The PDK used here is ASAP7 with modified .lib files: the timing, capacitance and power values were changed, while the .lef, .gds and wire RC files are unchanged. All results below are for the modified .lib, and differ from what the original PDK gives.

## src/rtl/video_memory_streamer.sv

```systemverilog
// Banked dual-port SRAM front end: peripheral bus on port 0,
// video burst prefetcher with a small pop-handshake FIFO on port 1.
module video_memory_streamer #(
  parameter int SRAM_ADDRESS_SIZE = 9,
  parameter int BANK_COUNT_LOG2 = 2,
  parameter int BASE_ADDRESS = 0,
  parameter int FIFO_DEPTH_LOG2 = 3,
  localparam int BANK_COUNT = 1 << BANK_COUNT_LOG2,
  localparam int AW = SRAM_ADDRESS_SIZE + BANK_COUNT_LOG2
) (
  input  logic                          clk,
  input  logic                          rst,
  input  logic                          peripheralBus_we,
  input  logic                          peripheralBus_oe,
  output logic                          peripheralBus_busy,
  input  logic [23:0]                   peripheralBus_address,
  input  logic [3:0]                    peripheralBus_byteSelect,
  input  logic [31:0]                   peripheralBus_dataWrite,
  output logic [31:0]                   peripheralBus_dataRead,
  output logic                          requestOutput,
  input  logic                          video_start,
  input  logic [AW-1:0]                 video_startAddress,
  input  logic [AW:0]                   video_wordCount,
  input  logic                          video_pop,
  output logic [31:0]                   video_data,
  output logic                          video_dataValid,
  output logic                          video_busy,
  output logic [BANK_COUNT-1:0]         sram_csb0,
  output logic [BANK_COUNT-1:0]         sram_csb1,
  output logic                          sram_web0,
  output logic [3:0]                    sram_wmask0,
  output logic [SRAM_ADDRESS_SIZE-1:0]  sram_addr0,
  output logic [SRAM_ADDRESS_SIZE-1:0]  sram_addr1,
  output logic [31:0]                   sram_din0,
  input  logic [32*BANK_COUNT-1:0]      sram_dout0,
  input  logic [32*BANK_COUNT-1:0]      sram_dout1
);

  localparam int BW = 24 - AW - 2;
  localparam int DEPTH = 1 << FIFO_DEPTH_LOG2;
  localparam int CW = FIFO_DEPTH_LOG2 + 1;
  localparam int SA = SRAM_ADDRESS_SIZE;

  localparam logic [0:0] S_IDLE = 1'b0;
  localparam logic [0:0] S_STREAM = 1'b1;

  logic                       valid;
  logic [BANK_COUNT_LOG2-1:0] bus_bank;
  logic                       bus_access;
  logic                       rd_req;
  logic                       read_ready;
  logic [BANK_COUNT_LOG2-1:0] rd_bank;
  logic [31:0]                rd_word;
  logic [31:0]                rd_mask;
  logic                       unused;

  assign unused = ^peripheralBus_address[1:0];

  assign valid =
    peripheralBus_address[23:AW+2] == BW'(BASE_ADDRESS);
  assign bus_bank = peripheralBus_address[AW+1:SA+2];
  assign bus_access = (peripheralBus_we | peripheralBus_oe)
    & valid & !rst;
  assign rd_req = peripheralBus_oe & valid & !rst;

  assign sram_csb0 = bus_access
    ? ~(BANK_COUNT'(1) << bus_bank) : '1;
  assign sram_web0 = !(peripheralBus_we & valid & !rst);
  assign sram_wmask0 = peripheralBus_byteSelect;
  assign sram_addr0 = peripheralBus_address[SA+1:2];
  assign sram_din0 = peripheralBus_dataWrite;

  assign requestOutput = rd_req;
  assign peripheralBus_busy = rd_req & !read_ready;

  assign rd_word = sram_dout0[rd_bank*32 +: 32];
  assign rd_mask = {{8{peripheralBus_byteSelect[3]}},
                    {8{peripheralBus_byteSelect[2]}},
                    {8{peripheralBus_byteSelect[1]}},
                    {8{peripheralBus_byteSelect[0]}}};
  assign peripheralBus_dataRead = (rd_req & read_ready)
    ? (rd_word & rd_mask) : '0;

  always_ff @(posedge clk) begin
    if (rst) begin
      read_ready <= 1'b0;
      rd_bank <= '0;
    end else begin
      read_ready <= rd_req;
      rd_bank <= bus_bank;
    end
  end

  logic [0:0]                 state;
  logic [AW-1:0]              ptr;
  logic [AW:0]                remaining;
  logic                       in_flight;
  logic [BANK_COUNT_LOG2-1:0] fl_bank;
  logic [31:0]                fifo_mem [DEPTH];
  logic [FIFO_DEPTH_LOG2-1:0] wr_ptr;
  logic [FIFO_DEPTH_LOG2-1:0] rd_ptr;
  logic [FIFO_DEPTH_LOG2-1:0] rd_next;
  logic [CW-1:0]              count;
  logic [CW-1:0]              occ;
  logic                       issue;
  logic                       push;
  logic                       pop;
  logic [31:0]                push_data;
  logic [31:0]                head_next;

  // In-flight words reserve a FIFO slot so a landing word always fits.
  assign occ = count + CW'(in_flight);
  assign issue = !rst && state == S_STREAM
    && remaining != '0 && occ < CW'(DEPTH);

  assign sram_csb1 = issue
    ? ~(BANK_COUNT'(1) << ptr[AW-1:SA]) : '1;
  assign sram_addr1 = ptr[SA-1:0];

  assign push = in_flight;
  assign push_data = sram_dout1[fl_bank*32 +: 32];
  assign pop = video_pop && count != '0;
  assign rd_next = rd_ptr + FIFO_DEPTH_LOG2'(1);

  assign video_dataValid = count != '0;
  assign video_busy = state == S_STREAM;

  always_comb begin
    head_next = video_data;
    if (pop) begin
      if (count > CW'(1)) head_next = fifo_mem[rd_next];
      else if (push) head_next = push_data;
    end else if (count == '0 && push) begin
      head_next = push_data;
    end
  end

  always_ff @(posedge clk) begin
    if (rst) begin
      state <= S_IDLE;
      ptr <= '0;
      remaining <= '0;
      in_flight <= 1'b0;
      fl_bank <= '0;
    end else begin
      in_flight <= issue;
      fl_bank <= ptr[AW-1:SA];
      unique case (state)
        S_IDLE: begin
          if (video_start && video_wordCount != '0) begin
            ptr <= video_startAddress;
            remaining <= video_wordCount;
            state <= S_STREAM;
          end
        end
        S_STREAM: begin
          if (issue) begin
            ptr <= ptr + AW'(1);
            remaining <= remaining - (AW+1)'(1);
          end
          if (remaining == '0 && !in_flight) state <= S_IDLE;
        end
        default: state <= S_IDLE;
      endcase
    end
  end

  always_ff @(posedge clk) begin
    if (rst) begin
      wr_ptr <= '0;
      rd_ptr <= '0;
      count <= '0;
      video_data <= '0;
    end else begin
      if (push) wr_ptr <= wr_ptr + FIFO_DEPTH_LOG2'(1);
      if (pop) rd_ptr <= rd_next;
      unique case ({push, pop})
        2'b10: count <= count + CW'(1);
        2'b01: count <= count - CW'(1);
        default: count <= count;
      endcase
      video_data <= head_next;
    end
  end

  always_ff @(posedge clk) begin
    if (push) fifo_mem[wr_ptr] <= push_data;
  end

endmodule

```

## config.mk

```make
export PLATFORM = asap7
export DESIGN_NAME = video_memory_streamer
export DESIGN_NICKNAME = d
export VERILOG_FILES = /design/src/rtl/video_memory_streamer.sv
export SDC_FILE = /design/constraint.sdc
export NUM_CORES = 1
export LEC_CHECK = 0
export BUFFER_PORTS_ARGS = -buffer_cell BUFx2_ASAP7_75t_R
export CORE_ASPECT_RATIO = 1.1
export CORE_MARGIN = 0.75
export CORE_UTILIZATION = 37
export CORNER = TC
export DETAILED_ROUTE_END_ITERATION = 6
export GPL_TIMING_DRIVEN = 1
export HOLD_SLACK_MARGIN = 15.0
export PLACE_DENSITY = 0.61
export SYNTH_ARGS = -nofsm -noshare
export SYNTH_HDL_FRONTEND = slang
export SYNTH_SLANG_ARGS = --single-unit
export TC_NLDM_LIB_FILES = /design/modified/asap7sc7p5t_AO_RVT_TT_nldm_211120.lib /design/modified/asap7sc7p5t_INVBUF_RVT_TT_nldm_220122.lib /design/modified/asap7sc7p5t_OA_RVT_TT_nldm_211120.lib /design/modified/asap7sc7p5t_SIMPLE_RVT_TT_nldm_211120.lib /design/modified/asap7sc7p5t_SEQ_RVT_TT_nldm_220123.lib
```

## constraint.sdc

```tcl
# times in ps, capacitances in fF
create_clock -name clk -period 580 [get_ports clk]
set_clock_uncertainty 10 [all_clocks]
set_input_delay 87 -clock clk [delete_from_list [all_inputs] [get_ports clk]]
set_output_delay 87 -clock clk [all_outputs]
set_load 5 [all_outputs]
```

## asap7_excerpts/config.mk

```make
# From asap7/config.mk (excerpt)
# A value set with ?= is a default, which the design's own settings replace.
export DONT_USE_CELLS          = *x1p*_ASAP7* *xp*_ASAP7*
export DONT_USE_CELLS          += SDF* ICG*
export MIN_ROUTING_LAYER       ?= M2
export MIN_CLK_ROUTING_LAYER   ?= M4
export MAX_ROUTING_LAYER       ?= M7
```

## asap7_excerpts/tech.lef

```lef
# From asap7/lef/asap7_tech_1x_201209.lef (excerpt)
LAYER M1
  TYPE ROUTING ;
  DIRECTION VERTICAL ;
  PITCH 0.036 ;
  WIDTH 0.018 ;
END M1
LAYER M2
  TYPE ROUTING ;
  DIRECTION HORIZONTAL ;
  WIDTH 0.018 ;
  PITCH 0.045 0.036 ;
END M2
LAYER M3
  TYPE ROUTING ;
  DIRECTION VERTICAL ;
  PITCH 0.036 ;
  WIDTH 0.018 ;
END M3
LAYER M4
  TYPE ROUTING ;
  DIRECTION HORIZONTAL ;
  PITCH 0.048 ;
  WIDTH 0.024 ;
END M4
LAYER M5
  TYPE ROUTING ;
  DIRECTION VERTICAL ;
  PITCH 0.048 ;
  WIDTH 0.024 ;
END M5
LAYER M6
  TYPE ROUTING ;
  DIRECTION HORIZONTAL ;
  PITCH 0.064 ;
  WIDTH 0.032 ;
END M6
LAYER M7
  TYPE ROUTING ;
  DIRECTION VERTICAL ;
  PITCH 0.064 ;
  WIDTH 0.032 ;
  TYPE ROUTING ;
  DIRECTION VERTICAL ;
END M7
# From asap7/lef/asap7sc7p5t_28_R_1x_220121a.lef (excerpt)
SITE asap7sc7p5t
  CLASS CORE ;
  SIZE 0.054 BY 0.270 ;
END asap7sc7p5t
```

## asap7_excerpts/setRC.tcl

```tcl
# From asap7/setRC.tcl (excerpt)
# kohm/um and fF/um, for estimates until the routed wires are extracted.
set_layer_rc -layer M2 -resistance 4.62311E-02 -capacitance 1.84542E-01
set_layer_rc -layer M3 -resistance 3.63251E-02 -capacitance 1.53955E-01
set_layer_rc -layer M4 -resistance 2.03083E-02 -capacitance 1.89434E-01
set_layer_rc -layer M5 -resistance 1.93005E-02 -capacitance 1.71593E-01
set_layer_rc -layer M6 -resistance 1.18619E-02 -capacitance 1.76146E-01
set_layer_rc -layer M7 -resistance 1.25311E-02 -capacitance 1.47030E-01
set_wire_rc -signal -resistance 3.23151E-02 -capacitance 1.73323E-01
set_wire_rc -clock -resistance 5.13971E-02 -capacitance 1.44549E-01
```

## asap7_excerpts/modified/cells.lib

```liberty
/* modified .lib: these are not the original PDK's values */
/* Excerpt of the modified library that the flow read. Cells: for some kinds of gate, the type with
   the most total area after synthesis of run 1. Some cells of the worst setup path after synthesis
   of run 1 are included. Some of that path's arcs have their delay table, with only the index
   points near the path's slews and loads. Of an arc's conditions, only those that set its delay on
   the path are kept. Further tables are examples, with their first few index points only. All files
   have the units and conditions of the first. Everything else is left out. */
/* /design/modified/asap7sc7p5t_AO_RVT_TT_nldm_211120.lib (modified) */
library (asap7sc7p5t_AO_RVT_TT_nldm_211120) {
  delay_model : table_lookup;
  capacitive_load_unit (1,ff);
  leakage_power_unit : "1pW";
  time_unit : "1ps";
  voltage_unit : "1V";
  nom_voltage : 0.7;
  lu_table_template (delay_template_7x7_x1) {
    variable_1 : input_net_transition;
    variable_2 : total_output_net_capacitance;
  }
  power_lut_template (power_template_7x7_x1) {
    variable_1 : input_transition_time;
    variable_2 : total_output_net_capacitance;
  }
  cell (AO21x1_ASAP7_75t_R) {
    area : 0.08748;
    leakage_power () {
      value : 289.986;
    }
    pin (Y) {
      direction : output;
      function : "(A1 * A2) + (B)";
      max_capacitance : 46.08;
      timing () {
        related_pin : "A1";
        timing_sense : positive_unate;
        timing_type : combinational;
        cell_rise (delay_template_7x7_x1) {
          index_1 ("5, 10");
          index_2 ("0.72, 1.44, 2.88");
          values ( \
            "26.9256, 32.2104, 41.8134", \
            "28.7147, 33.997, 43.5912" \
          );
        }
      }
      internal_power () {
        related_pin : "B";
        when : "(!A1 * !A2)";
        rise_power (power_template_7x7_x1) {
          index_1 ("5, 10, 20");
          index_2 ("0.72, 1.44, 2.88");
          values ( \
            "0.107136, 0.111434, 0.114952", \
            "0.102727, 0.106781, 0.110429", \
            "0.0984062, 0.101823, 0.106426" \
          );
        }
      }
    }
    pin (A1) {
      direction : input;
      capacitance : 0.561585;
      rise_capacitance : 0.561585;
      fall_capacitance : 0.552954;
    }
    pin (A2) {
      direction : input;
      capacitance : 0.57572;
      rise_capacitance : 0.57572;
      fall_capacitance : 0.575306;
    }
    pin (B) {
      direction : input;
      capacitance : 0.576444;
      rise_capacitance : 0.570155;
      fall_capacitance : 0.576444;
    }
  }
}
/* /design/modified/asap7sc7p5t_INVBUF_RVT_TT_nldm_220122.lib (modified) */
library (asap7sc7p5t_INVBUF_RVT_TT_nldm_211120) {
  lu_table_template (delay_template_7x7_x1) {
    variable_1 : input_net_transition;
    variable_2 : total_output_net_capacitance;
  }
  cell (BUFx2_ASAP7_75t_R) {
    area : 0.0729;
    leakage_power () {
      value : 312.416;
    }
    pin (Y) {
      direction : output;
      function : "A";
      max_capacitance : 92.16;
      timing () {
        related_pin : "A";
        timing_sense : positive_unate;
        timing_type : combinational;
        cell_rise (delay_template_7x7_x1) {
          index_1 ("10, 20");
          index_2 ("2.88, 5.76");
          values ( \
            "21.7788, 27.8133", \
            "25.0047, 30.9044" \
          );
        }
      }
    }
    pin (A) {
      direction : input;
      capacitance : 0.406052;
      rise_capacitance : 0.406052;
      fall_capacitance : 0.406015;
    }
  }
  cell (INVx1_ASAP7_75t_R) {
    area : 0.04374;
    leakage_power () {
      value : 110.503;
    }
    pin (Y) {
      direction : output;
      function : "!A";
      max_capacitance : 46.08;
      timing () {
        related_pin : "A";
        timing_sense : negative_unate;
        timing_type : combinational;
        cell_rise (delay_template_7x7_x1) {
          index_1 ("5, 10, 20");
          index_2 ("0.72, 1.44");
          values ( \
            "7.94322, 11.3174", \
            "10.0043, 13.3583", \
            "13.3322, 17.5589" \
          );
        }
      }
    }
    pin (A) {
      direction : input;
      capacitance : 0.526939;
      rise_capacitance : 0.526939;
      fall_capacitance : 0.5267;
    }
  }
}
/* /design/modified/asap7sc7p5t_OA_RVT_TT_nldm_211120.lib (modified) */
library (asap7sc7p5t_OA_RVT_TT_nldm_211120) {
  lu_table_template (delay_template_7x7_x1) {
    variable_1 : input_net_transition;
    variable_2 : total_output_net_capacitance;
  }
  cell (OA211x2_ASAP7_75t_R) {
    area : 0.11664;
    leakage_power () {
      value : 289.956;
    }
    pin (Y) {
      direction : output;
      function : "(A1 * B * C) + (A2 * B * C)";
      max_capacitance : 92.16;
      timing () {
        related_pin : "C";
        timing_sense : positive_unate;
        timing_type : combinational;
        when : "(A1 * !A2 * B)";
        cell_rise (delay_template_7x7_x1) {
          index_1 ("10, 20, 40");
          index_2 ("1.44, 2.88");
          values ( \
            "33.109, 37.9686", \
            "35.2853, 40.1344", \
            "39.0782, 43.9457" \
          );
        }
      }
    }
    pin (A1) {
      direction : input;
      capacitance : 0.42464;
      rise_capacitance : 0.420317;
      fall_capacitance : 0.42464;
    }
    pin (A2) {
      direction : input;
      capacitance : 0.44971;
      rise_capacitance : 0.449486;
      fall_capacitance : 0.44971;
    }
    pin (B) {
      direction : input;
      capacitance : 0.342616;
      rise_capacitance : 0.342616;
      fall_capacitance : 0.337168;
    }
    pin (C) {
      direction : input;
      capacitance : 0.351875;
      rise_capacitance : 0.351875;
      fall_capacitance : 0.344395;
    }
  }
}
/* /design/modified/asap7sc7p5t_SIMPLE_RVT_TT_nldm_211120.lib (modified) */
library (asap7sc7p5t_SIMPLE_RVT_TT_nldm_211120) {
  lu_table_template (delay_template_7x7_x1) {
    variable_1 : input_net_transition;
    variable_2 : total_output_net_capacitance;
  }
  power_lut_template (power_template_7x7_x1) {
    variable_1 : input_transition_time;
    variable_2 : total_output_net_capacitance;
  }
  cell (AND2x2_ASAP7_75t_R) {
    area : 0.08748;
    leakage_power () {
      value : 205.207;
    }
    pin (Y) {
      direction : output;
      function : "(A * B)";
      max_capacitance : 92.16;
      timing () {
        related_pin : "B";
        timing_sense : positive_unate;
        timing_type : combinational;
        cell_rise (delay_template_7x7_x1) {
          index_1 ("20, 40");
          index_2 ("1.44, 2.88, 5.76");
          values ( \
            "26.2582, 30.1591, 37.0142", \
            "31.8123, 35.8086, 42.7426" \
          );
        }
      }
    }
    pin (A) {
      direction : input;
      capacitance : 0.434993;
      rise_capacitance : 0.434993;
      fall_capacitance : 0.423093;
    }
    pin (B) {
      direction : input;
      capacitance : 0.47369;
      rise_capacitance : 0.473422;
      fall_capacitance : 0.47369;
    }
  }
  cell (AND3x1_ASAP7_75t_R) {
    area : 0.08748;
    pin (Y) {
      direction : output;
      function : "(A * B * C)";
      max_capacitance : 46.08;
      timing () {
        related_pin : "C";
        timing_sense : positive_unate;
        timing_type : combinational;
        cell_rise (delay_template_7x7_x1) {
          index_1 ("40, 80");
          index_2 ("0.72, 1.44, 2.88, 5.76");
          values ( \
            "31.5421, 35.7104, 42.8415, 55.7744", \
            "36.3866, 40.6423, 47.906, 61.1026" \
          );
        }
      }
    }
    pin (A) {
      direction : input;
      capacitance : 0.53078;
      rise_capacitance : 0.530192;
      fall_capacitance : 0.53078;
    }
    pin (B) {
      direction : input;
      capacitance : 0.497714;
      rise_capacitance : 0.497714;
      fall_capacitance : 0.486991;
    }
    pin (C) {
      direction : input;
      capacitance : 0.497061;
      rise_capacitance : 0.497061;
      fall_capacitance : 0.485349;
    }
  }
  cell (NAND2x1_ASAP7_75t_R) {
    area : 0.08748;
    leakage_power () {
      value : 156.013;
    }
    pin (Y) {
      direction : output;
      function : "(!A) + (!B)";
      max_capacitance : 46.08;
      timing () {
        related_pin : "A";
        timing_sense : negative_unate;
        timing_type : combinational;
        cell_rise (delay_template_7x7_x1) {
          index_1 ("5, 10");
          index_2 ("0.72, 1.44");
          values ( \
            "15.5657, 20.0119", \
            "18.1387, 22.731" \
          );
        }
      }
    }
    pin (A) {
      direction : input;
      capacitance : 0.970379;
      rise_capacitance : 0.970379;
      fall_capacitance : 0.934892;
    }
    pin (B) {
      direction : input;
      capacitance : 0.970524;
      rise_capacitance : 0.969066;
      fall_capacitance : 0.970524;
    }
  }
  cell (NOR2x1_ASAP7_75t_R) {
    area : 0.08748;
    leakage_power () {
      value : 123.915;
    }
    pin (Y) {
      direction : output;
      function : "(!A * !B)";
      max_capacitance : 46.08;
      internal_power () {
        related_pin : "B";
        rise_power (power_template_7x7_x1) {
          index_1 ("5, 10");
          index_2 ("0.72, 1.44, 2.88");
          values ( \
            "0.298786, 0.304642, 0.30885", \
            "0.289314, 0.298324, 0.300823" \
          );
        }
      }
    }
    pin (A) {
      direction : input;
      capacitance : 0.841142;
      rise_capacitance : 0.809544;
      fall_capacitance : 0.841142;
    }
    pin (B) {
      direction : input;
      capacitance : 0.854431;
      rise_capacitance : 0.854431;
      fall_capacitance : 0.852356;
    }
  }
  cell (NOR3x1_ASAP7_75t_R) {
    area : 0.16038;
    pin (Y) {
      direction : output;
      function : "(!A * !B * !C)";
      max_capacitance : 46.08;
      timing () {
        related_pin : "C";
        timing_sense : negative_unate;
        timing_type : combinational;
        cell_rise (delay_template_7x7_x1) {
          index_1 ("10, 20, 40, 80");
          index_2 ("2.88, 5.76");
          values ( \
            "26.7791, 40.5302", \
            "29.723, 43.5147", \
            "34.5455, 48.6444", \
            "41.2155, 57.0099" \
          );
        }
      }
    }
    pin (A) {
      direction : input;
      capacitance : 1.10531;
      rise_capacitance : 1.10531;
      fall_capacitance : 1.10272;
    }
    pin (B) {
      direction : input;
      capacitance : 1.0737;
      rise_capacitance : 1.03065;
      fall_capacitance : 1.0737;
    }
    pin (C) {
      direction : input;
      capacitance : 1.03757;
      rise_capacitance : 0.989982;
      fall_capacitance : 1.03757;
    }
  }
  cell (OR4x1_ASAP7_75t_R) {
    area : 0.10206;
    leakage_power () {
      value : 155.447;
    }
    pin (Y) {
      direction : output;
      function : "(A) + (B) + (C) + (D)";
      max_capacitance : 46.08;
      timing () {
        related_pin : "D";
        timing_sense : positive_unate;
        timing_type : combinational;
        cell_fall (delay_template_7x7_x1) {
          index_1 ("5, 10");
          index_2 ("0.72, 1.44");
          values ( \
            "48.4097, 53.7831", \
            "49.7437, 55.1005" \
          );
        }
      }
    }
    pin (A) {
      direction : input;
      capacitance : 0.596175;
      rise_capacitance : 0.596175;
      fall_capacitance : 0.592498;
    }
    pin (B) {
      direction : input;
      capacitance : 0.551855;
      rise_capacitance : 0.541074;
      fall_capacitance : 0.551855;
    }
    pin (C) {
      direction : input;
      capacitance : 0.547777;
      rise_capacitance : 0.537029;
      fall_capacitance : 0.547777;
    }
    pin (D) {
      direction : input;
      capacitance : 0.567232;
      rise_capacitance : 0.554792;
      fall_capacitance : 0.567232;
    }
  }
  cell (XNOR2x2_ASAP7_75t_R) {
    area : 0.16038;
    leakage_power () {
      value : 350.075;
    }
    pin (Y) {
      direction : output;
      function : "(A * B) + (!A * !B)";
      max_capacitance : 92.16;
      timing () {
        related_pin : "A";
        timing_sense : positive_unate;
        timing_type : combinational;
        when : "B";
        cell_rise (delay_template_7x7_x1) {
          index_1 ("5, 10, 20");
          index_2 ("1.44, 2.88");
          values ( \
            "28.1536, 32.9049", \
            "29.638, 34.3887", \
            "32.5283, 37.2632" \
          );
        }
      }
    }
    pin (A) {
      direction : input;
      capacitance : 0.992108;
      rise_capacitance : 0.987761;
      fall_capacitance : 0.992108;
    }
    pin (B) {
      direction : input;
      capacitance : 0.959155;
      rise_capacitance : 0.959155;
      fall_capacitance : 0.852485;
    }
  }
}
/* /design/modified/asap7sc7p5t_SEQ_RVT_TT_nldm_220123.lib (modified) */
library (asap7sc7p5t_SEQ_RVT_TT_nldm_220123) {
  lu_table_template (delay_template_7x7) {
    variable_1 : input_net_transition;
    variable_2 : total_output_net_capacitance;
  }
  power_lut_template (passive_power_template_7x1) {
    variable_1 : input_transition_time;
  }
  cell (DFFHQNx1_ASAP7_75t_R) {
    area : 0.2916;
    leakage_power () {
      value : 374.471;
    }
    pin (QN) {
      direction : output;
      function : "IQN";
      max_capacitance : 46.08;
      timing () {
        related_pin : "CLK";
        timing_sense : non_unate;
        timing_type : rising_edge;
        cell_rise (delay_template_7x7) {
          index_1 ("5, 10, 20");
          index_2 ("0.72, 1.44");
          values ( \
            "57.2004, 63.1454", \
            "59.3058, 65.2574", \
            "63.2809, 69.2343" \
          );
        }
      }
    }
    pin (CLK) {
      direction : input;
      capacitance : 0.375041;
      rise_capacitance : 0.374829;
      fall_capacitance : 0.375041;
      internal_power () {
        when : "(!D * !QN)";
        fall_power (passive_power_template_7x1) {
          index_1 ("5, 10, 20");
          values ( \
            "0.585314, 0.581813, 0.575796" \
          );
        }
      }
    }
    pin (D) {
      direction : input;
      capacitance : 0.441469;
      rise_capacitance : 0.441469;
      fall_capacitance : 0.439008;
    }
    ff (IQN,IQNN) {
      clocked_on : "CLK";
      next_state : "!D";
    }
  }
}
```

# results with the modified .lib
### The excerpt's cells in the synthesized netlist of run 1

Instances and area:

| cell type | number | area of all instances (um^2) |
|---|---|---|
| DFFHQNx1 | 328 | 95.645 |
| NOR2x1 | 306 | 26.769 |
| AO21x1 | 298 | 26.069 |
| BUFx2 | 266 | 19.391 |
| OA211x2 | 136 | 15.863 |
| AND2x2 | 116 | 10.148 |
| NAND2x1 | 110 | 9.623 |
| INVx1 | 196 | 8.573 |
| AND3x1 | 57 | 4.986 |
| OR4x1 | 48 | 4.899 |
| NOR3x1 | 4 | 0.642 |
| XNOR2x2 | 3 | 0.481 |
| types not in the excerpt (23) | 384 | 49.047 |
| all cells | 2252 | 272.136 |

### Cell delays on the worst setup path before layout of run 1

Ideal clock, no wire load.

| launch | value |
|---|---|
| path type | in2out |
| input arrival | 87.0 ps |

Arc by arc:

| cell type | pins | transitions | slew at the input (ps) | fanout | load capacitance (fF) | arc delay (ps) | output arrival (ps) |
|---|---|---|---|---|---|---|---|
| OR4x1 | D -> Y | fall -> fall | 0.0 | 1 | 1.04 | 49.5 | 136.5 |
| NOR3x1 | C -> Y | fall -> rise | 21.5 | 7 | 4.34 | 37.1 | 173.5 |
| AND3x1 | C -> Y | rise -> rise | 55.6 | 4 | 1.89 | 39.9 | 213.4 |
| AND2x2 | B -> Y | rise -> rise | 25.4 | 8 | 2.82 | 31.5 | 245.0 |
| OA211x2 | C -> Y | rise -> rise | 19.5 | 1 | 0.41 | 31.7 | 276.7 |
| BUFx2 | A -> Y | rise -> rise | 11.6 | 1 | 5.00 | 26.7 | 303.4 |

| end of the path | value |
|---|---|
| arrival | 303.4 ps |
| data required time | 483.0 ps |
| path slack | 179.6 ps |

# results with the modified .lib
==> flow_summary_export.csv, run 1 <==
group,metric,value,unit
logic_synthesis,synth-main-ff-cell,"DFFHQNx1",
cts,postCtsResizedCells,0,
outcome,status,"complete, no violations",
timing,slew_headroom,25.56,%
logic_synthesis,yosys.area.top_type,"DFFHQNx1",
global_routing,grt_usage,9.530,%
cts,cts_buffers,22,
logic_synthesis,ys_ff_latch,328,
pwr,peakVddDrop,3.369,mV
floorplanning,ios,476,
logic_synthesis,synth_area_leaders,"DFFHQNx1, NOR2x1, AO21x1",
route,wl_per_cell,2.472,um
timing,worst_pin_slew,238.2,ps
timing,tns,0,ps
timing,finalMaxSlewViolations,0,
min_path,hp-class,"in2reg",
logic_synthesis,async_reset_ff_share,0,%
placed_design,dp_cells,2683,
floorplanning,coreArea,731.8,sq um
route,drc,0,
placed_design,portBuffers,391,
logic_synthesis,synth.cell_area,272.1,sq um
cts,cts_tree,"built",
placed_design,dp_hpwl,4524,um
logic_synthesis,synth.distinct_cells,35,
setup_path,critPathMaxFanout,9,
pwr,cellLeakagePower,0.5452,uW
timing,hold_viol,0,
cts,htreeDepth,1,
floorplanning,die_x,27.36,um
cts,cts.clk_slew.worst_paths,14,ps
setup_path,critPathArrivalTime,441,ps
logic_synthesis,syn_inst,2252,
logic_synthesis,syn-num-nets,2597,
placed_design,gp_congestion,0.6315,
floorplanning,die_y,29.94,um
layout,n_fill_cell,3657,
setup_path,path_delay_family,"simple AND/OR/NAND/NOR gates",
floorplanning,initial_core_util,37.19,%
timing,min_period,538.0,ps
setup_path,slowest_stage,"DFFHQNx1",
placed_design,placed_area,293.6,sq um
route,first_iter_violations,505,
global_routing,grt-ovfl-total,0,
pwr,swShare,24.02,%
timing,fmax,1859,MHz
cts,insertion_delay,88,ps
setup_path,required,483,ps
route,num_vias,20550,
layout,syn2layout_area_growth,11.34,%
timing,rsz0062_at_grt,"no",
layout,antenna_cells,0,
floorplanning,die_area,819.2,sq um
pwr,power_density,7692,nW/um^2
cts,cts_root_buffer,"BUFx8",
setup_path,endpoint_kind,"primary output",
setup_path,path_buf_inv,2,
pwr,power_frac_clock,30.6,%
timing,setup_viol,0,
logic_synthesis,avgSynthCellArea,0.1208,sq um
setup_path,cp_slowest_stage_delay,96,ps
cts,clock-sinks,328,
timing,post-route-period-util,92.76,%
cts,clockBufferDepth,3,
route,vias_per_cell,7.540,
pwr,internal_power,1770,uW
layout,drive_gt1_share,38.83,%
route,wl,6735,um
logic_synthesis,synth_top_area_share,35.15,%
logic_synthesis,ys_warn_count,1,
pwr,p_sw,559.9,uW
layout,fin_area,303.0,sq um
run,max-cap-violations,0,
layout,final_cells,2725,
pwr,pwr-share-seq,40.7,%
layout,nets,2792,
route,drtAntennaViolNets,0,
global_routing,grt_pass1_vias,19310,
route,first_pass_iters,4,
setup_path,start_kind,"flop",
floorplanning,fp-row-count,105,
global_routing,grt_pass1_wl,10070,um
global_routing,grt_max_degree,65,
setup_path,path_class,"reg2out",
logic_synthesis,seq_area_frac_synth,35.15,%
pwr,p_comb_share,28.6,%
setup_path,path_cells,"OR4x1 > XNOR2x1 > AND3x1 > INVx1 > OR3x1 > BUFx2",
power groups by stage:
stage | Sequential (uW) | Clock [uW] | Combinational [uW]
6_report | 949 | 714 | 667
3_3_place_gp | 969 | 0 | 663
2_1_floorplan | 952 | 0 | 573
3_5_place_dp | 971 | 0 | 668
4_1_cts | 951 | 721 | 671
5_1_grt | 955 | 742 | 698
layer usage:
| metal | global-route usage (%) | up-vias | wire length, um |
|---|---|---|---|
| M7 | 0 | - | 0 |
| M6 | 0.1487 | 0 | 9 |
| M5 | 2.564 | 14 | 330 |
| M4 | 2.100 | 380 | 651 |
| M3 | 18.81 | 1191 | 3072 |
| M2 | 22.84 | 10950 | 2671 |
| M1 | - | 8015 | - |
stage by stage:
step | hold slack [ps] | utilization [%] | total power, uW | setup slack, ps
2_1_floorplan | 67.90 | - | 1525 | 179.6
6_report | 32.10 | 41.41 | 2331 | 42.02
3_5_place_dp | 74.16 | 40.12 | 1639 | 94.53
4_1_cts | 26.27 | 41.41 | 2343 | 34.67
5_1_grt | 26.71 | 41.41 | 2395 | 23.99
3_3_place_gp | 72.55 | 40.12 | 1632 | 95.91
logic make-up (layout without fill, tap and decap cells):
kind of cell	count (synthesis)	count (layout)	synth area share (%)
and+or+nand+nor	760	760	25.12
buffers and inverters	469	679	10.51
DFF	328	328	35.15
xor gates and xnor gates	7	7	0.4179
AOI/OAI and AO/OA	688	688	28.81
what timing repair did:
| item | in CTS | in global routing |
|---|---|---|
| endpoints found under the hold margin | 3 | 0 |
| hold buffers | 3 | 0 |
| setup buffers | 0 | 0 |
cell usage in the layout (no fill, tap or decap), types with 3 or more instances in the layout:
cell type  instances
AND2x2           116
AND3x1            57
AND4x1            28
AND5x1             9
AO21x1           298
AO221x1            5
AO222x2           31
AO32x1             6
AOI21x1           33
AOI221x1          32
BUFx16f           19
BUFx2            400
BUFx3             37
BUFx4f             4
BUFx6f            13
BUFx8              3
DFFHQNx1         323
DFFHQNx3           3
INVx1            194
INVx2              3
NAND2x1          110
NOR2x1           306
NOR3x1             4
OA211x2          136
OA21x2            95
OA31x2            32
OAI21x1           12
OR2x2             47
OR3x1             31
OR4x1             48
XNOR2x2            3
XOR2x2             3
worst reg2reg max path, stage by stage, from the launching register on:
cell	delay, ps
DFFHQNx3	109
AND2x2	92
AO222x2	114
AO221x1	58
AOI221x1	30
AO221x1	49
cell usage after synthesis (all sizes together), types with 12 or more instances:
master	instances
OA21	95
AND3	57
INV	196
OAI21	12
OA31	32
NAND2	110
OR4	48
AOI221	32
BUF	273
AND2	116
OR2	47
NOR2	306
AOI21	33
AO222	31
AO21	298
OA211	136
DFFHQN	328
AND4	28
OR3	31
state kept, by name (all words and copies together) (netlist names):
register / cells
read_ready: 1
fl_bank: 2
rd_bank: 2
ptr: 11
fifo_mem: 256
remaining: 12
video_data: 32
in_flight: 1
rd_ptr: 3
wr_ptr: 3
count: 4
video_busy: 1
worst paths after layout:
path	start	to	slack (ps)	cells after the start
worst max register to register	rd_ptr[1]$_SDFFE_PP0P_	video_data[30]$_SDFFE_PP0P_	93	5
worst max-delay path	count[1]$_SDFFE_PP0P_	sram_csb1[1]	42	6
worst min register to register	video_data[24]$_SDFFE_PP0P_	video_data[24]$_SDFFE_PP0P_	74	1
worst min-delay path	peripheralBus_address[12]	rd_bank[1]$_SDFF_PP0_	32	3
layout make-up:
class                      instances  area, sq um  share of cell area, %
multi-input combinational       1455        147.9                  48.81
sequential                       328        95.76                  31.60
timing repair buffer             444        33.85                  11.17
inverter                         196        8.602                  2.839
clock buffer                      34        8.398                  2.772
tap                              263        7.669                  2.531
clock inverter                     5       0.8165                 0.2695
Note: power is estimated with default switching activity, not from simulation.
==> run 2, diff against run 1 <==
--- a/config.mk
+++ b/config.mk
@@ -7,9 +7,9 @@
 export LEC_CHECK = 0
 export BUFFER_PORTS_ARGS = -buffer_cell BUFx2_ASAP7_75t_R
 export CORE_ASPECT_RATIO = 1.1
-export CORE_MARGIN = 0.75
 export CORE_UTILIZATION = 37
 export CORNER = TC
+export CTS_CLUSTER_SIZE = 8
 export DETAILED_ROUTE_END_ITERATION = 6
 export GPL_TIMING_DRIVEN = 1
 export HOLD_SLACK_MARGIN = 15.0
# results with the modified .lib
==> run 2 against run 1 <==
Sequential cell count stayed put. Fmax is 3.4% lower. Worst setup slack worse by 19 ps. Routed wire length is 1.6% higher. Utilization is 0.98 points higher. Sequential power is 0.7% higher. First-iteration DRC count is 5.5% higher. Critical path type unchanged. Total power is 20% higher. Cell area is 2.4% higher.
==> flow_summary_export.csv, run 2 (synthesis gave the netlist of run 1 again) <==
group,metric,value,unit
global_routing,grt_max_degree,65,
global_routing,grt_pass1_vias,19660,
cts,cts.clk_slew.worst_paths,10,ps
pwr,p_total,2788,uW
layout,antenna_cells,0,
placed_design,dp_hpwl,4579,um
pwr,power_density,8989,nW/um^2
layout,largest-register,"fifo_mem",
setup_path,path_class,"reg2out",
floorplanning,die_y,30.44,um
route,drc,0,
route,first_iter_violations,533,
timing,post-route-period-util,95.98,%
timing,slew_headroom,37.18,%
global_routing,grt_usage,9.336,%
floorplanning,ios,476,
layout,drive_gt1_share,39.57,%
floorplanning,initial_core_util,37.19,%
setup_path,endpoint_kind,"primary output",
layout,largest_register_ff_count,256,
layout,final_common_cell,"BUFx2",
cts,postCtsResizedCells,0,
layout,largest_registers,"fifo_mem (256), video_data (32), remaining (12)",
timing,hold_viol,0,
setup_path,critPathMaxFanout,45,
timing,min_period,556.7,ps
timing,fmax,1796,MHz
floorplanning,die_x,27.86,um
setup_path,path_cells,"BUFx3 > NAND2x1 > OA211x2 > INVx1 > OA211x2 > BUFx2",
timing,setup_viol,0,
floorplanning,fp-row-count,105,
route,first_pass_iters,4,
floorplanning,die_area,848.1,sq um
route,num_vias,20710,
placed_design,gp_congestion,0.5993,
timing,rsz0062_at_grt,"no",
layout,layout_common_cells,"BUFx2, DFFHQNx1, NOR2x1",
layout,syn2layout_area_growth,13.97,%
pwr,peakVddDrop,4.755,mV
timing,finalMaxSlewViolations,0,
cts,clock-sinks,328,
route,drtAntennaViolNets,0,
setup_path,worst_path_most_repeated_cell,"OA211x2",
setup_path,slowest_stage,"DFFHQNx3",
timing,layout_setup_ws,23.31,ps
setup_path,critPathArrivalTime,460,ps
global_routing,grt_pass1_wl,10210,um
cts,htreeDepth,2,
global_routing,grt-ovfl-total,0,
cts,clockBufferDepth,3,
timing,worst_pin_slew,201.0,ps
route,wl_per_cell,2.484,um
outcome,status,"complete, no violations",
floorplanning,coreArea,731.8,sq um
setup_path,cp_slowest_stage_delay,123,ps
timing,tns,0,ps
pwr,cellLeakagePower,0.5687,uW
run,max-cap-violations,0,
placed_design,portBuffers,391,
min_path,hp-class,"in2reg",
route,wl,6843,um
route,vias_per_cell,7.516,
setup_path,required,483,ps
cts,cts_tree,"built",
cts,cts_root_buffer,"BUFx8",
setup_path,start_kind,"flop",
cts,insertion_delay,88,ps
cts,cts_buffers,46,
layout,nets,2819,
placed_design,dpl_worst_slack,117.5,ps
[run 2: cell count changes in the layout (fill, tap and decap cells not counted), moves of 2 or more]
| cell | before | now |
|---|---|---|
| BUFx16f | 19 | 42 |
| BUFx2 | 400 | 411 |
| BUFx24 | 2 | 0 |
| BUFx6f | 13 | 7 |
| BUFx3 | 37 | 46 |
| INVx5 | 2 | 0 |
| BUFx8 | 3 | 5 |
| BUFx4f | 4 | 0 |
[run 2: cell type report]
| cell class | instances | area, sq um |
|---|---|---|
| clock inverters | 2 | 0.8748 |
| fillers | 3660 | 421.6 |
| inverters | 196 | 8.602 |
| clock buffers | 64 | 15.59 |
| flip-flops and latches | 328 | 95.76 |
| repair buffers | 447 | 33.77 |
| multi-input cells | 1455 | 147.9 |
| well taps | 263 | 7.669 |
[run 2: routing by layer]
layer  wire length, um  global-route usage (%)  up-vias
M1                   -                       -     8072
M2                2677                   21.80    10970
M3                3124                   18.29     1245
M4                 644                   2.230      402
M5                 389                   3.244       18
M6                   7                  0.1191        2
M7                   0                       0        -
[run 2: stage by stage]
stage	area, sq um	hold slack [ps]	instances	utilization (%)
floorplan	272.1	67.90	2252	-
global placement	293.5	72.44	2686	40.11
detailed placement	293.5	74.07	2686	40.11
CTS	310.2	23.72	2755	42.38
global route	310.2	24.48	2755	42.38
finish	310.2	28.58	2755	42.38
[run 2: final timing paths]
check,from,end,slack (ps),depth (start not counted)
max,rd_bank[1]$_SDFF_PP0_,peripheralBus_dataRead[21],23,6
min,peripheralBus_address[12],rd_bank[1]$_SDFF_PP0_,29,3
max reg2reg,rd_ptr[2]$_SDFFE_PP0P_,video_data[30]$_SDFFE_PP0P_,108,5
min reg2reg,ptr[10]$_SDFFE_PP0P_,fl_bank[1]$_SDFF_PP0_,71,1
[run 2: worst max-delay path: cells and delay by family (launching register included)]
kind | cells | cell delay (ps)
AO/OA/AOI/OAI | 2 | 80
buffers and inverters | 3 | 101
AND/OR/NAND/NOR | 1 | 45
flip-flops | 1 | 123
[run 2: report_power, final]
part	internal [uW]	switching, uW
Combinational	393	275
Sequential	883	72.9
Clock	911	252
[run 2: timing repair]
action                                 CTS  global route
hold buffers                             3             0
setup buffers                            0             0
endpoints found under the hold margin    3             0
==> run 3, diff against run 2 <==
--- a/config.mk
+++ b/config.mk
@@ -5,6 +5,7 @@
 export SDC_FILE = /design/constraint.sdc
 export NUM_CORES = 1
 export LEC_CHECK = 0
+export ABC_AREA = 1
 export BUFFER_PORTS_ARGS = -buffer_cell BUFx2_ASAP7_75t_R
 export CORE_ASPECT_RATIO = 1.1
 export CORE_UTILIZATION = 37
# results with the modified .lib
==> run 3 against run 2 <==
Sequential share of layout area is 1.5 points lower. Via count is 4.4% higher. Fmax is 5.3% higher. Worst setup slack better by 28 ps. Area after synthesis is 5.4% higher. Clock power hardly changed. Synthesized cell count is 6.3% higher. First-iteration DRC count is 31% lower. Utilization is 0.14 points higher. Total power is 29% higher. Sequential power is 6% higher.
==> flow_summary_export.csv, run 3 <==
group,metric,value,unit
logic_synthesis,syn-num-nets,2739,
logic_synthesis,async_reset_ff_share,0,%
setup_path,start_kind,"flop",
pwr,cellLeakagePower,0.5733,uW
logic_synthesis,yosys-top-cells-count,"OA21x2, DFFHQNx1, NAND2x1, OAI21x1, INVx1",
placed_design,gp_congestion,0.5800,
timing,hold_viol,0,
layout,antenna_cells,0,
setup_path,cp-startpoint,"rd_bank[0]$_SDFF_PP0_",
setup_path,timing.rr.start,"in_flight$_SDFF_PP0_",
setup_path,critPathArrivalTime,432,ps
floorplanning,fp-row-count,107,
floorplanning,ios,476,
placed_design,dp_hpwl,4992,um
layout,nets,2995,
setup_path,path_delay_family,"buffers and inverters",
cts,cts_setup_buffers,0,
route,wl,7203,um
logic_synthesis,avgSynthCellArea,0.1198,sq um
route,vias_per_cell,7.338,
setup_path,path_class,"reg2out",
route,num_vias,21620,
logic_synthesis,synth.distinct_cells,38,
timing,setup_viol,0,
timing,min_period,528.9,ps
timing,holdWs,21.07,ps
setup_path,critPathMaxFanout,36,
logic_synthesis,yosys.area.top_type,"DFFHQNx1",
timing,rsz0062_at_grt,"no",
layout,largest_register_ff_count,256,
global_routing,grt-ovfl-total,0,
logic_synthesis,synth.most_common_cell,"OA21x2",
setup_path,required,483,ps
timing,layout_setup_ws,51.12,ps
logic_synthesis,synth.cell_area,286.9,sq um
setup_path,endpoint_kind,"primary output",
min_path,hp-class,"in2reg",
layout,largest_registers,"fifo_mem (256), video_data (32), remaining (12)",
logic_synthesis,ys_ff_latch,328,
floorplanning,die_y,31.20,um
run,max-cap-violations,0,
route,drc,0,
timing,fmax,1891,MHz
global_routing,grt_max_degree,65,
outcome,status,"complete, no violations",
min_path,min_from,"peripheralBus_address[11]",
logic_synthesis,synth_area_leaders,"DFFHQNx1, OA21x2, OAI21x1",
cts,clock-sinks,328,
route,first_iter_violations,370,
layout,final_common_cell,"BUFx2",
logic_synthesis,syn_inst,2394,
setup_path,cp_slowest_stage_delay,70,ps
cts,htreeDepth,2,
layout,drive_gt1_share,43.58,%
floorplanning,die_area,890.8,sq um
layout,largest-register,"fifo_mem",
cts,cts_buffers,46,
timing,tns,0,ps
global_routing,grt_pass1_wl,10940,um
logic_synthesis,synth_top_area_share,33.34,%
pwr,peakVddDrop,4.027,mV
floorplanning,die_x,28.55,um
timing,post-route-period-util,91.19,%
placed_design,dpl_worst_slack,121.3,ps
cts,cts_root_buffer,"BUFx8",
route,drtAntennaViolNets,0,
floorplanning,coreArea,766.0,sq um
setup_path,slowest_stage,"DFFHQNx2",
layout,layout_common_cells,"BUFx2, OA21x2, DFFHQNx1",
cts,insertion_delay,88,ps
setup_path,path_cells,"INVx2 > BUFx3 > AO21x1 > AO22x1 > AND2x2 > BUFx2",
global_routing,grt_usage,9.467,%
route,wl_per_cell,2.445,um
timing,slew_headroom,36.80,%
timing,worst_pin_slew,202.2,ps
layout,syn2layout_area_growth,13.55,%
setup_path,path_buf_inv,3,
pwr,p_total,3592,uW
logic_synthesis,ys_warn_count,1,
route,first_pass_iters,6,
logic_synthesis,synth-main-ff-cell,"DFFHQNx1",
cts,cts.clk_slew.worst_paths,9,ps
placed_design,portBuffers,391,
logic_synthesis,seq_area_frac_synth,33.34,%
cts,cts_tree,"built",
floorplanning,initial_core_util,37.45,%
pwr,power_density,11030,nW/um^2
timing,finalMaxSlewViolations,0,
global_routing,grt_pass1_vias,20150,
cts,clockBufferDepth,3,
run 3: worst reg2reg max path, delay by kind of cell (launching register included):
family	cells	stage delay [ps]
AOI/OAI and AO/OA	3	116
buffers and inverters	2	88
DFF	1	99
and+or+nand+nor	3	111
run 3: final cells by class:
class	count	area (sq um)
Clock inverter	2	0.3791
Tap cell	268	7.815
Clock buffer	74	16.32
Sequential cell	328	95.76
Fill cell	3824	440.2
Inverter	243	11.05
Timing Repair Buffer	435	32.91
Multi-Input combinational cell	1596	161.5
run 3: repair_timing:
action / 4_1_cts / 5_1_grt
setup endpoints to repair: 0 / 0
hold buffers: 2 / 0
gates resized for setup: 0 / 0
endpoints found under the hold margin: 2 / 0
run 3: logic make-up (layout without fill, tap and decap cells):
group | after synthesis | in the layout | synth area share [%]
buffers and inverters | 470 | 754 | 10.35
AND/OR/NAND/NOR | 772 | 772 | 24.14
AO/OA/AOI/OAI | 818 | 818 | 31.83
flip-flops | 328 | 328 | 33.34
XOR/XNOR | 6 | 6 | 0.3405
run 3: stage by stage:
stage / util [%] / area [sq um] / instances
finish: 42.53 / 325.8 / 2946
detailed placement: 40.33 / 308.9 / 2868
global placement: 40.33 / 308.9 / 2868
global route: 42.53 / 325.8 / 2946
CTS: 42.53 / 325.8 / 2946
floorplan: - / 286.9 / 2394
run 3: routing by layer:
metal	routed length, um	up-vias	global-route usage [%]
M7	0	-	0
M6	3	2	0.06216
M5	370	16	2.893
M4	676	318	2.738
M3	3215	1211	17.92
M2	2936	11720	22.77
M1	-	8350	-
run 3: path summary, 6_finish.rpt:
path / to / slack, ps / cells past startpoint
max reg2reg: ptr[8]$_SDFFE_PP0P_ / 146 / 8
min: rd_bank[0]$_SDFF_PP0_ / 21 / 3
min reg2reg: fl_bank[1]$_SDFF_PP0_ / 73 / 1
max: peripheralBus_dataRead[27] / 51 / 6
run 3: report_power, final:
group / total, uW / switching, uW / internal [uW]
Clock: 1190 / 254 / 936
Sequential: 1010 / 76.7 / 933
Combinational: 1390 / 644 / 748
Total: 3590 / 974 / 2620
